<file path="src/rtl/idli_uart_rx_m.sv">
// rtl/idli_uart_rx_m.sv - 8N1 UART receiver with byte FIFO and nibble-wide output handshake
module idli_uart_rx_m #(
    parameter int CLKS_PER_BIT = 16,
    parameter int BUF_DEPTH    = 4
) (
    input  logic       i_urx_gck,
    input  logic       i_urx_rst_n,
    input  logic       i_urx_rx,
    output logic [3:0] o_urx_data,
    output logic       o_urx_data_vld,
    input  logic       i_urx_data_acp,
    output logic       o_urx_frm_err,
    output logic       o_urx_ovr,
    input  logic       i_urx_ovr_clr
);

    localparam int CW = $clog2(CLKS_PER_BIT);
    localparam int AW = $clog2(BUF_DEPTH);
    localparam logic [CW-1:0] BAUD_RELOAD = CW'(CLKS_PER_BIT - 1);
    localparam logic [CW-1:0] BAUD_HALF   = CW'(CLKS_PER_BIT / 2 - 1);
    localparam logic [AW:0]   FULL_CNT    = (AW + 1)'(BUF_DEPTH);

    typedef enum logic [2:0] {
        S_IDLE,
        S_START,
        S_DATA,
        S_STOP,
        S_BREAK
    } state_t;

    state_t          state;
    state_t          state_n;
    logic            rx_meta;
    logic            rxs;
    logic [CW-1:0]   baud_cnt;
    logic            tick;
    logic [2:0]      bit_cnt;
    logic [7:0]      shreg;

    logic            ld_half;
    logic            bit_clr;
    logic            shift;
    logic            push;
    logic            frm_set;

    logic [7:0]      mem [BUF_DEPTH];
    logic [AW-1:0]   wr_ptr;
    logic [AW-1:0]   rd_ptr;
    logic [AW:0]     count;
    logic            nib_sel;
    logic            not_empty;
    logic            pop;
    logic            push_ok;
    logic            drop;
    logic [7:0]      head;

    // Two-flop synchroniser; idles high so reset does not look like a start bit
    always_ff @(posedge i_urx_gck or negedge i_urx_rst_n) begin
        if (!i_urx_rst_n) begin
            rx_meta <= 1'b1;
            rxs     <= 1'b1;
        end else begin
            rx_meta <= i_urx_rx;
            rxs     <= rx_meta;
        end
    end

    assign tick = (baud_cnt == '0);

    // Baud down-counter: half-period load on start edge centres later samples in each bit
    always_ff @(posedge i_urx_gck or negedge i_urx_rst_n) begin
        if (!i_urx_rst_n) begin
            baud_cnt <= BAUD_RELOAD;
        end else if (ld_half) begin
            baud_cnt <= BAUD_HALF;
        end else if (tick) begin
            baud_cnt <= BAUD_RELOAD;
        end else begin
            baud_cnt <= baud_cnt - 1'b1;
        end
    end

    // FSM state register
    always_ff @(posedge i_urx_gck or negedge i_urx_rst_n) begin
        if (!i_urx_rst_n) begin
            state <= S_IDLE;
        end else begin
            state <= state_n;
        end
    end

    // Next-state and per-cycle control strobes
    always_comb begin
        state_n = state;
        ld_half = 1'b0;
        bit_clr = 1'b0;
        shift   = 1'b0;
        push    = 1'b0;
        frm_set = 1'b0;
        case (state)
            S_IDLE: begin
                if (!rxs) begin
                    ld_half = 1'b1;
                    state_n = S_START;
                end
            end
            S_START: begin
                if (tick) begin
                    if (rxs) begin
                        state_n = S_IDLE;
                    end else begin
                        bit_clr = 1'b1;
                        state_n = S_DATA;
                    end
                end
            end
            S_DATA: begin
                if (tick) begin
                    shift = 1'b1;
                    if (bit_cnt == 3'd7) begin
                        state_n = S_STOP;
                    end
                end
            end
            S_STOP: begin
                if (tick) begin
                    if (rxs) begin
                        push    = 1'b1;
                        state_n = S_IDLE;
                    end else begin
                        frm_set = 1'b1;
                        state_n = S_BREAK;
                    end
                end
            end
            S_BREAK: begin
                if (rxs) begin
                    state_n = S_IDLE;
                end
            end
            default: state_n = S_IDLE;
        endcase
    end

    // Data bit counter and LSB-first shift register
    always_ff @(posedge i_urx_gck or negedge i_urx_rst_n) begin
        if (!i_urx_rst_n) begin
            bit_cnt <= '0;
            shreg   <= '0;
        end else begin
            if (bit_clr) begin
                bit_cnt <= '0;
            end else if (shift) begin
                bit_cnt <= bit_cnt + 1'b1;
            end
            if (shift) begin
                shreg <= {rxs, shreg[7:1]};
            end
        end
    end

    // Framing error is a registered single-cycle pulse
    always_ff @(posedge i_urx_gck or negedge i_urx_rst_n) begin
        if (!i_urx_rst_n) begin
            o_urx_frm_err <= 1'b0;
        end else begin
            o_urx_frm_err <= frm_set;
        end
    end

    assign not_empty = (count != '0);
    assign pop       = not_empty && i_urx_data_acp && nib_sel;
    assign push_ok   = push && ((count != FULL_CNT) || pop);
    assign drop      = push && !push_ok;
    assign head      = mem[rd_ptr];

    // FIFO storage; contents are only meaningful below the occupancy count
    always_ff @(posedge i_urx_gck) begin
        if (push_ok) begin
            mem[wr_ptr] <= shreg;
        end
    end

    // FIFO pointers, occupancy and nibble select
    always_ff @(posedge i_urx_gck or negedge i_urx_rst_n) begin
        if (!i_urx_rst_n) begin
            wr_ptr  <= '0;
            rd_ptr  <= '0;
            count   <= '0;
            nib_sel <= 1'b0;
        end else begin
            if (push_ok) begin
                wr_ptr <= wr_ptr + 1'b1;
            end
            if (pop) begin
                rd_ptr <= rd_ptr + 1'b1;
            end
            if (push_ok && !pop) begin
                count <= count + 1'b1;
            end else if (pop && !push_ok) begin
                count <= count - 1'b1;
            end
            if (not_empty && i_urx_data_acp) begin
                nib_sel <= ~nib_sel;
            end
        end
    end

    // Sticky overrun; a new drop takes priority over a simultaneous clear
    always_ff @(posedge i_urx_gck or negedge i_urx_rst_n) begin
        if (!i_urx_rst_n) begin
            o_urx_ovr <= 1'b0;
        end else if (drop) begin
            o_urx_ovr <= 1'b1;
        end else if (i_urx_ovr_clr) begin
            o_urx_ovr <= 1'b0;
        end
    end

    // Nibble output mux, forced to zero when nothing is buffered
    always_comb begin
        o_urx_data = 4'h0;
        if (not_empty) begin
            o_urx_data = nib_sel ? head[7:4] : head[3:0];
        end
    end

    assign o_urx_data_vld = not_empty;

endmodule

</file>
<file path="config.mk">
export PLATFORM = asap7
export DESIGN_NAME = idli_uart_rx_m
export DESIGN_NICKNAME = d
export VERILOG_FILES = /design/src/rtl/idli_uart_rx_m.sv
export SDC_FILE = /design/constraint.sdc
export NUM_CORES = 1
export LEC_CHECK = 0
export BUFFER_PORTS_ARGS = -buffer_cell BUFx2_ASAP7_75t_R
export CORE_ASPECT_RATIO = 1.2
export CORE_MARGIN = 1
export CORE_UTILIZATION = 40
export CORNER = BC
export DETAILED_ROUTE_END_ITERATION = 16
export GPL_ROUTABILITY_DRIVEN = 1
export PLACE_DENSITY_LB_ADDON = 0.08
export SLEW_MARGIN = 10
export SYNTH_ARGS = -nofsm -noshare
export SYNTH_HDL_FRONTEND = slang
export SYNTH_SLANG_ARGS = --single-unit
</file>
<file path="constraint.sdc">
# times in ps, capacitances in fF
create_clock -name i_urx_gck -period 260 [get_ports i_urx_gck]
set_input_delay 13 -clock i_urx_gck [delete_from_list [all_inputs] [get_ports i_urx_gck]]
set_output_delay 13 -clock i_urx_gck [all_outputs]
set_load 3 [all_outputs]
</file>
==> impl_metrics.tcl, run 1 <==
set metrics [dict create \
    crit_required_ps 247 \
    areaGrowthSynthToFinish_pct 13.9 \
    hold_viol 0 \
    wl_per_cell_um 1.85 \
    die_area_um2 163 \
    grt_max_degree 36 \
    dp_hpwl_um 613 \
    crit_buf_inv 2 \
    hold_ws_ps 5.74 \
    synth_top_area_frac 0.246 \
    synth.cell_area_um2 46.2 \
    cp_slowest_cell "DFFASRHQNx1" \
    critPathMaxFanout 14 \
    hold_class "input pin to flip-flop" \
    portBuffers 11 \
    finalCriticalPeriod_ps 247 \
    ys_async_sr_fraction 0.484 \
    cts_tree "built" \
    max_freq_mhz 4050 \
    m2_length_um 347 \
    r2r_setup_slack_ps 33 \
    vias 3066 \
    fillCellCount 583 \
    setup_viol 0 \
    grt_overflow_total 0 \
    antenna_cells 0 \
    die_y_um 13.8 \
    grt_pass1_wl_um 1430 \
    synth_seq_area_share 0.448 \
    rsz0062_at_grt "false" \
    htreeDepth 3 \
    rows 43 \
    slew_headroom 0.703 \
    synthDistinctLibCells 30 \
    timing.final.crit_share 0.949 \
    synth.most_common_cell "AOI21x1" \
    status "completed" \
    vias_per_cell 6.57 \
    start_util 0.407 \
    cp_cell_sequence "BUFx6f, NAND2x1, OA211x2, OR3x1, AND3x1, BUFx2" \
    wl_m3_um 454 \
    wl_m4_um 39 \
    yosys_most_used_dff "DFFHQNx1" \
    die_w_um 11.8 \
    finalSetupTns_ps 0 \
    fin_skew_ps 2.71 \
    arrival_ps 234 \
    max_cap_viol_count 0 \
    final_net_count 381 \
    drtIter0Drc 73 \
    synth_area_per_cell_um2 0.141 \
    synth_top_area_cell "DFFASRHQNx1" \
    netlist_top_cells_area "DFFASRHQNx1 (25%), DFFHQNx1 (20%), AOI21x1 (10%), AND4x1 (7.7%), OA211x2 (5.0%)" \
    core_area_um2 113 \
    drive_gt1_frac 0.270 \
    vdd_ir_drop_max_uv 7170 \
    numCtsBuffers 9 \
    post-cts-setup-buffers 0 \
    first_global_vias 2902 \
    drt_pass1_iterations 4 \
    synth_common_cells "AOI21x1 (40), INVx1 (39), AND4x1 (35), DFFHQNx1 (32), DFFASRHQNx1 (30)" \
    yosys_warnings 1 \
    root_buffer "BUFx4" \
    grt_usage 0.0696 \
    post-route-drc-count 0 \
    cts_sinks 62 \
    worst_slew_pin_slew_ps 95.0 \
    place.gp.congestion 0.541 \
    synth_seq_cells 62 \
    cp-start-kind "flip-flop" \
    crit_family "flip-flops" \
    clk_latency_ps 46 \
    report.final.slew_viol_count 0 \
    ctsResizeCount 0 \
    power_density_nw_per_um2 29700 \
    ios 12 \
    setup.worst_path.class "flip-flop to output port" \
    p_leak_nw 29.0 \
    clock_path_buffers 2 \
    postRouteAntennaNets 0 \
    clkTransAtPathRegs_ps 16 \
    cp-end-kind "output port" \
    slowest_delay_ps 70 \
    drt_wl_total_um 866 \
    syn_inst 327 \
]
-- report_power, final --
group	switching, mW	internal (mW)	leakage [nW]	total, mW
clock	0.132	0.180	1.62	0.312
sequential	0.148	0.516	7.47	0.663
combinational	0.278	0.313	20.0	0.591
-- layout make-up --
class | count | area [um2] | share of cell area
Multi-Input combinational cell | 204 | 22.0 | 0.417
Sequential cell | 62 | 20.7 | 0.393
Tap cell | 86 | 2.51 | 0.0476
Timing Repair Buffer | 30 | 2.48 | 0.0471
Clock buffer | 14 | 1.82 | 0.0346
Inverter | 39 | 1.71 | 0.0324
Tie cell | 30 | 1.31 | 0.0249
Clock inverter | 2 | 0.146 | 0.00277
-- kinds of logic (layout without fill, tap and decap cells) --
kind of cell,after synthesis,in the layout,synth area share
compound gates,80,80,0.202
flops,62,62,0.448
xor+xnor,6,6,0.0208
simple gates,118,118,0.253
other cells,1,30,0.000946
buf+inv,60,85,0.0754
-- path summary, 6_finish.rpt --
path                               start             to  cells past startpoint
max                            rd_ptr[0]  o_urx_data[1]                      6
min                        i_urx_ovr_clr      o_urx_ovr                      5
max reg2reg                  baud_cnt[0]       count[0]                      4
min reg2reg                      rx_meta            rxs                      1
max in group asynchronous    i_urx_rst_n     bit_cnt[1]                      5
min in group asynchronous    i_urx_rst_n      rd_ptr[1]                      4
-- through the flow --
step | utilization | worst slack, ps | area (um2) | instances | total power, mW
after detailed placement | 0.440 | 33.9 | 49.9 | 440 | 1.27
after global routing | 0.464 | 5.68 | 52.7 | 467 | 1.62
after floorplan | - | 57.2 | 47.5 | 356 | 1.16
after CTS | 0.464 | 13.6 | 52.7 | 467 | 1.58
final | 0.464 | 13.2 | 52.7 | 467 | 1.57
after global placement | 0.440 | 35.4 | 49.9 | 440 | 1.26
-- worst min-delay path, cell delays in order --
cell    delay [ps]
BUFx2           10
BUFx2           12
BUFx2           12
INVx1            4
AO22x1          14
-- what timing repair did --
| action | 4_1_cts | 5_1_grt |
|---|---|---|
| setup endpoints to repair | 0 | 0 |
| hold buffers | 11 | 0 |
| hold endpoints to repair | 27 | 0 |
-- state kept, by name (all words and copies together) (netlist names) --
name and flops:
shreg 8, rd_ptr 2, o_urx_ovr 1, baud_cnt 4, o_urx_frm_err 1, mem 32
rxs 1, count 3, nib_sel 1, bit_cnt 3, wr_ptr 2, rx_meta 1
state 3
-- layer usage --
| metal | vias up | part of all wire | track usage |
|---|---|---|---|
| M3 | 96 | 0.52 | 0.144 |
| M1 | 1229 | - | - |
| M5 | 0 | 0.028 | 0.0284 |
| M2 | 1723 | 0.40 | 0.154 |
| M4 | 18 | 0.045 | 0.0133 |
| M6 | 0 | 0 | 0 |
| M7 | - | 0 | 0 |
-- cell usage in the layout (no fill, tap or decap), types with 2 or more instances in the layout --
cell type     n
INVx1        39
OR3x1        12
DFFASRHQNx1  30
NAND3x1       3
AO211x2       2
OA211x2      20
NOR3x1        2
BUFx4         9
XNOR2x2       5
NAND2x1      21
BUFx3         6
AND2x2       17
TIEHIx1      30
AO221x1       2
OA21x2        8
OR4x1         3
AOI21x1      40
DFFHQNx1     32
AND4x1       35
BUFx6f        3
INVx3         2
AND3x1        9
OR2x2         3
BUFx2        22
NOR2x1        4
BUFx12        3
OR5x1         7
AO21x1        6
No activity file was read; power rests on OpenSTA's default activity.
==> run 2, diff against run 1 <==
--- a/config.mk
+++ b/config.mk
@@ -8,11 +8,11 @@
 export BUFFER_PORTS_ARGS = -buffer_cell BUFx2_ASAP7_75t_R
 export CORE_ASPECT_RATIO = 1.2
 export CORE_MARGIN = 1
-export CORE_UTILIZATION = 40
+export CORE_UTILIZATION = 35
 export CORNER = BC
 export DETAILED_ROUTE_END_ITERATION = 16
 export GPL_ROUTABILITY_DRIVEN = 1
-export PLACE_DENSITY_LB_ADDON = 0.08
+export PLACE_DENSITY = 0.57
 export SLEW_MARGIN = 10
 export SYNTH_ARGS = -nofsm -noshare
 export SYNTH_HDL_FRONTEND = slang
==> impl_metrics.tcl, run 2 (synthesized netlist as in run 1, its figures left out) <==
set metrics [dict create \
    top_regs "mem x32, shreg x8, baud_cnt x4" \
    arrival_ps 222 \
    drt_pass1_iterations 3 \
    dp_hpwl_um 612 \
    post-cts-setup-buffers 0 \
    hold_ws_ps 6.89 \
    hold_class "input pin to flip-flop" \
    grt_max_degree 36 \
    cts.hold.buffers_added 11 \
    grt_overflow_total 0 \
    ios 12 \
    largest_register "mem" \
    clk_latency_ps 45 \
    core_area_um2 129 \
    clkTransAtPathRegs_ps 15 \
    vias 3050 \
    finalSetupTns_ps 0 \
    numCtsBuffers 9 \
    p_leak_nw 28.4 \
    die_w_um 12.5 \
    root_buffer "BUFx4" \
    max_cap_viol_count 0 \
    wl_per_cell_um 1.79 \
    cts_tree "built" \
    cp-end-kind "output port" \
    setup.worst_path.class "flip-flop to output port" \
    die_y_um 14.6 \
    status "completed" \
    timing.final.ws_setup_ps 25.5 \
    layout_common_cells "INVx1 (40), AOI21x1 (40), AND4x1 (35)" \
    die_area_um2 182 \
    power_density_nw_per_um2 28900 \
    portBuffers 11 \
    grt_usage 0.0603 \
    drt_wl_total_um 847 \
    first_global_vias 2806 \
    clock_path_buffers 2 \
    rsz0062_at_grt "false" \
    place.gp.congestion 0.550 \
    largest_reg_flops 32 \
    vias_per_cell 6.45 \
    post-route-drc-count 0 \
    fin_total_pwr_mw 1.52 \
    postRouteAntennaNets 0 \
    timing.final.crit_share 0.902 \
    wl_m4_um 51 \
    drtIter0Drc 58 \
    max_freq_mhz 4260 \
    drive_gt1_frac 0.268 \
    cts_sinks 62 \
    start_util 0.357 \
    slew_headroom 0.698 \
    finalCriticalPeriod_ps 235 \
    critPathMaxFanout 34 \
    instances_no_fill 473 \
    crit_required_ps 247 \
    report.final.slew_viol_count 0 \
    htreeDepth 3 \
    wl_m3_um 450 \
    cp-start-kind "flip-flop" \
    hold_viol 0 \
    final_net_count 382 \
    worst_slew_pin_slew_ps 96.8 \
    dp.cells 447 \
    vdd_ir_drop_max_uv 10200 \
    setup_viol 0 \
    m2_length_um 324 \
    fin_skew_ps 2.82 \
    place_ws_ps 44.9 \
    grt_pass1_wl_um 1360 \
    ctsResizeCount 0 \
    rows 46 \
    antenna_cells 0 \
    areaGrowthSynthToFinish_pct 13.4 \
]
## run 2: cell types whose count changed in the layout (fill, tap and decap cells not counted)
cell	change
BUFx12	-2
BUFx4f	+2
INVx1	+1
BUFx6f	-3
INVx3	-2
BUFx3	+3
BUFx2	+1
## run 2: final timing paths
kind                               start             to  slack (ps)  depth (start not counted)
min in group asynchronous    i_urx_rst_n       count[0]           8                          4
hold / removal             i_urx_ovr_clr      o_urx_ovr           7                          5
max in group asynchronous    i_urx_rst_n       count[2]         198                          5
hold reg to reg                  rx_meta            rxs          31                          1
setup / recovery               rd_ptr[0]  o_urx_data[3]          25                          6
setup reg to reg             baud_cnt[0]      mem[1][4]          42                          4
## run 2: cell type report
| cell class | count | area (um2) |
|---|---|---|
| repair buffers | 31 | 2.39 |
| clock buffers | 14 | 1.57 |
| fillers | 674 | 77.0 |
| multi-input cells | 204 | 22.0 |
| flip-flops and latches | 62 | 20.7 |
| clock inverters | 1 | 0.0437 |
| well taps | 92 | 2.68 |
| tie cells | 30 | 1.31 |
| inverters | 39 | 1.71 |
## run 2: critical path, cell delays in order, from the launching register on
cell	delay, ps
DFFASRHQNx1	40
BUFx3	36
NAND2x1	9
OA211x2	29
OR3x1	21
AND3x1	13
BUFx2	17
## run 2: through the flow
| step | util | cell area, um2 |
|---|---|---|
| 2_1_floorplan | - | 47.5 |
| 3_3_place_gp | 0.386 | 50.0 |
| 3_5_place_dp | 0.386 | 50.0 |
| 4_1_cts | 0.405 | 52.4 |
| 5_1_grt | 0.405 | 52.4 |
| 6_report | 0.405 | 52.4 |
## run 2: per-layer routing
layer | GRT usage | vias up | share of wire
M3 | 0.125 | 121 | 0.53
M2 | 0.131 | 1682 | 0.38
M1 | - | 1230 | -
M5 | 0.0201 | 0 | 0.024
M7 | 0 | - | 0
M6 | 0 | 0 | 0
M4 | 0.0163 | 17 | 0.060
## run 2: report_power, final
group	switching, mW	total (mW)	internal, mW
combinational	0.303	0.611	0.308
sequential	0.124	0.639	0.516
clock	0.124	0.265	0.141
==> run 3, diff against run 2 <==
--- a/config.mk
+++ b/config.mk
@@ -10,6 +10,7 @@
 export CORE_MARGIN = 1
 export CORE_UTILIZATION = 35
 export CORNER = BC
+export CTS_BUF_LIST = BUFx4_ASAP7_75t_R BUFx8_ASAP7_75t_R
 export DETAILED_ROUTE_END_ITERATION = 16
 export GPL_ROUTABILITY_DRIVEN = 1
 export PLACE_DENSITY = 0.57
==> impl_metrics.tcl, run 3 (synthesized netlist as in run 1, its figures left out) <==
set metrics [dict create \
    die_w_um 12.5 \
    crit_required_ps 247 \
    finalCriticalPeriod_ps 236 \
    power_frac_comb 0.407 \
    vdd_ir_drop_max_uv 10600 \
    status "completed" \
    largest_reg_flops 32 \
    switching_power_uw 553 \
    grt_overflow_total 0 \
    finalSetupTns_ps 0 \
    top_regs "mem x32, shreg x8, baud_cnt x4" \
    max_freq_mhz 4230 \
    fin_skew_ps 3.20 \
    cp_slowest_cell "DFFASRHQNx1" \
    numCtsBuffers 9 \
    rsz0062_at_grt "false" \
    setup_viol 0 \
    start_util 0.357 \
    timing.final.crit_share 0.909 \
    drt_pass1_iterations 3 \
    drive_gt1_frac 0.268 \
    dp_hpwl_um 612 \
    areaGrowthSynthToFinish_pct 13.2 \
    swShare 0.367 \
    cts_tree "built" \
    grt_pass1_wl_um 1370 \
    place.gp.congestion 0.550 \
    clk_latency_ps 46 \
    final_net_count 382 \
    rows 46 \
    grt_max_degree 36 \
    wl_per_cell_um 1.81 \
    cp_cell_sequence "BUFx3, NAND2x1, OA211x2, OR3x1, AND3x1, BUFx2" \
    portBuffers 11 \
    core_area_um2 129 \
    intPower_uw 954 \
    fin_total_pwr_mw 1.51 \
    power_density_nw_per_um2 28800 \
    cp.depth 6 \
    wl_m4_um 52 \
    arrival_ps 223 \
    first_global_vias 2806 \
    p_leak_nw 28.4 \
    vias 3114 \
    vias_per_cell 6.58 \
    clock_path_buffers 2 \
    ctsResizeCount 0 \
    clkTransAtPathRegs_ps 15 \
    die_area_um2 182 \
    drtIter0Drc 68 \
    clock_power_share 0.169 \
    min_delay_path_depth 5 \
    r2r_cells 4 \
    crit_family "buffers and inverters" \
    layout_common_cells "INVx1 (40), AOI21x1 (40), AND4x1 (35)" \
    setup.worst_path.class "flip-flop to output port" \
    ios 12 \
    largest_register "mem" \
    slowest_delay_ps 40 \
    max_cap_viol_count 0 \
    die_y_um 14.6 \
    grt_usage 0.0607 \
    crit_buf_inv 2 \
    hold_class "input pin to flip-flop" \
    hold_viol 0 \
    htreeDepth 3 \
    drt_wl_total_um 855 \
    slew_headroom 0.703 \
    fillCellCount 671 \
    cp-end-kind "output port" \
    postRouteAntennaNets 0 \
    critPathMaxFanout 34 \
    post-route-drc-count 0 \
    antenna_cells 0 \
    report.final.slew_viol_count 0 \
    m2_length_um 328 \
    root_buffer "BUFx4" \
    worst_slew_pin_slew_ps 95.1 \
    pwr-share-seq 0.424 \
    cp-start-kind "flip-flop" \
    cts_sinks 62 \
    wl_m3_um 451 \
]
[run 3: cell count changes in the layout (fill, tap and decap cells not counted), sizes merged]
cell / previous run / this run
INV: 40 / 42
BUF: 45 / 43
[run 3: cell type report]
type	count	area, um2	area share
multi-input combinational	204	22.0	0.420
clock inverter	3	0.175	0.00334
tap	92	2.68	0.0513
clock buffer	12	1.37	0.0262
sequential	62	20.7	0.396
timing repair buffer	31	2.39	0.0457
inverter	39	1.71	0.0326
tie	30	1.31	0.0251
[run 3: worst paths after layout]
check / slack (ps) / start / end
max in group asynchronous: 198 / i_urx_rst_n / count[2]
min: 7 / i_urx_ovr_clr / o_urx_ovr
min reg2reg: 31 / rx_meta / rxs
max: 24 / rd_ptr[0] / o_urx_data[3]
min in group asynchronous: 8 / i_urx_rst_n / count[1]
max reg2reg: 41 / baud_cnt[0] / mem[3][3]
[run 3: through the flow]
step	instances	util	setup WS, ps	hold slack [ps]	instance area [um2]
after CTS	473	0.404	26.3	4.81	52.3
after global placement	447	0.386	46.5	14.1	50.0
after detailed placement	447	0.386	44.9	14.1	50.0
after global routing	473	0.404	16.7	5.40	52.3
final	473	0.404	23.6	6.79	52.3
after floorplan	356	-	57.2	-12.8	47.5
[run 3: power by group through the flow]
stage | Combinational [mW] | Clock, mW | Sequential [mW]
floorplan | 0.526 | 0 | 0.633
global placement | 0.606 | 0 | 0.651
detailed placement | 0.611 | 0 | 0.652
CTS | 0.617 | 0.259 | 0.640
global route | 0.640 | 0.271 | 0.648
finish | 0.613 | 0.254 | 0.639
[run 3: layer usage]
| layer | GRT usage | part of all wire |
|---|---|---|
| M7 | 0 | 0 |
| M6 | 0 | 0 |
| M5 | 0.0228 | 0.026 |
| M4 | 0.0157 | 0.061 |
| M3 | 0.125 | 0.53 |
| M2 | 0.132 | 0.38 |
[run 3: worst min-delay path, cell delays in order]
cell,delay (ps)
BUFx2,10
BUFx2,11
BUFx2,11
INVx1,4
AO22x1,15
[run 3: timing repair]
item	4_1_cts	5_1_grt
hold buffers	11	0
setup buffers	0	0
hold endpoints to repair	27	0
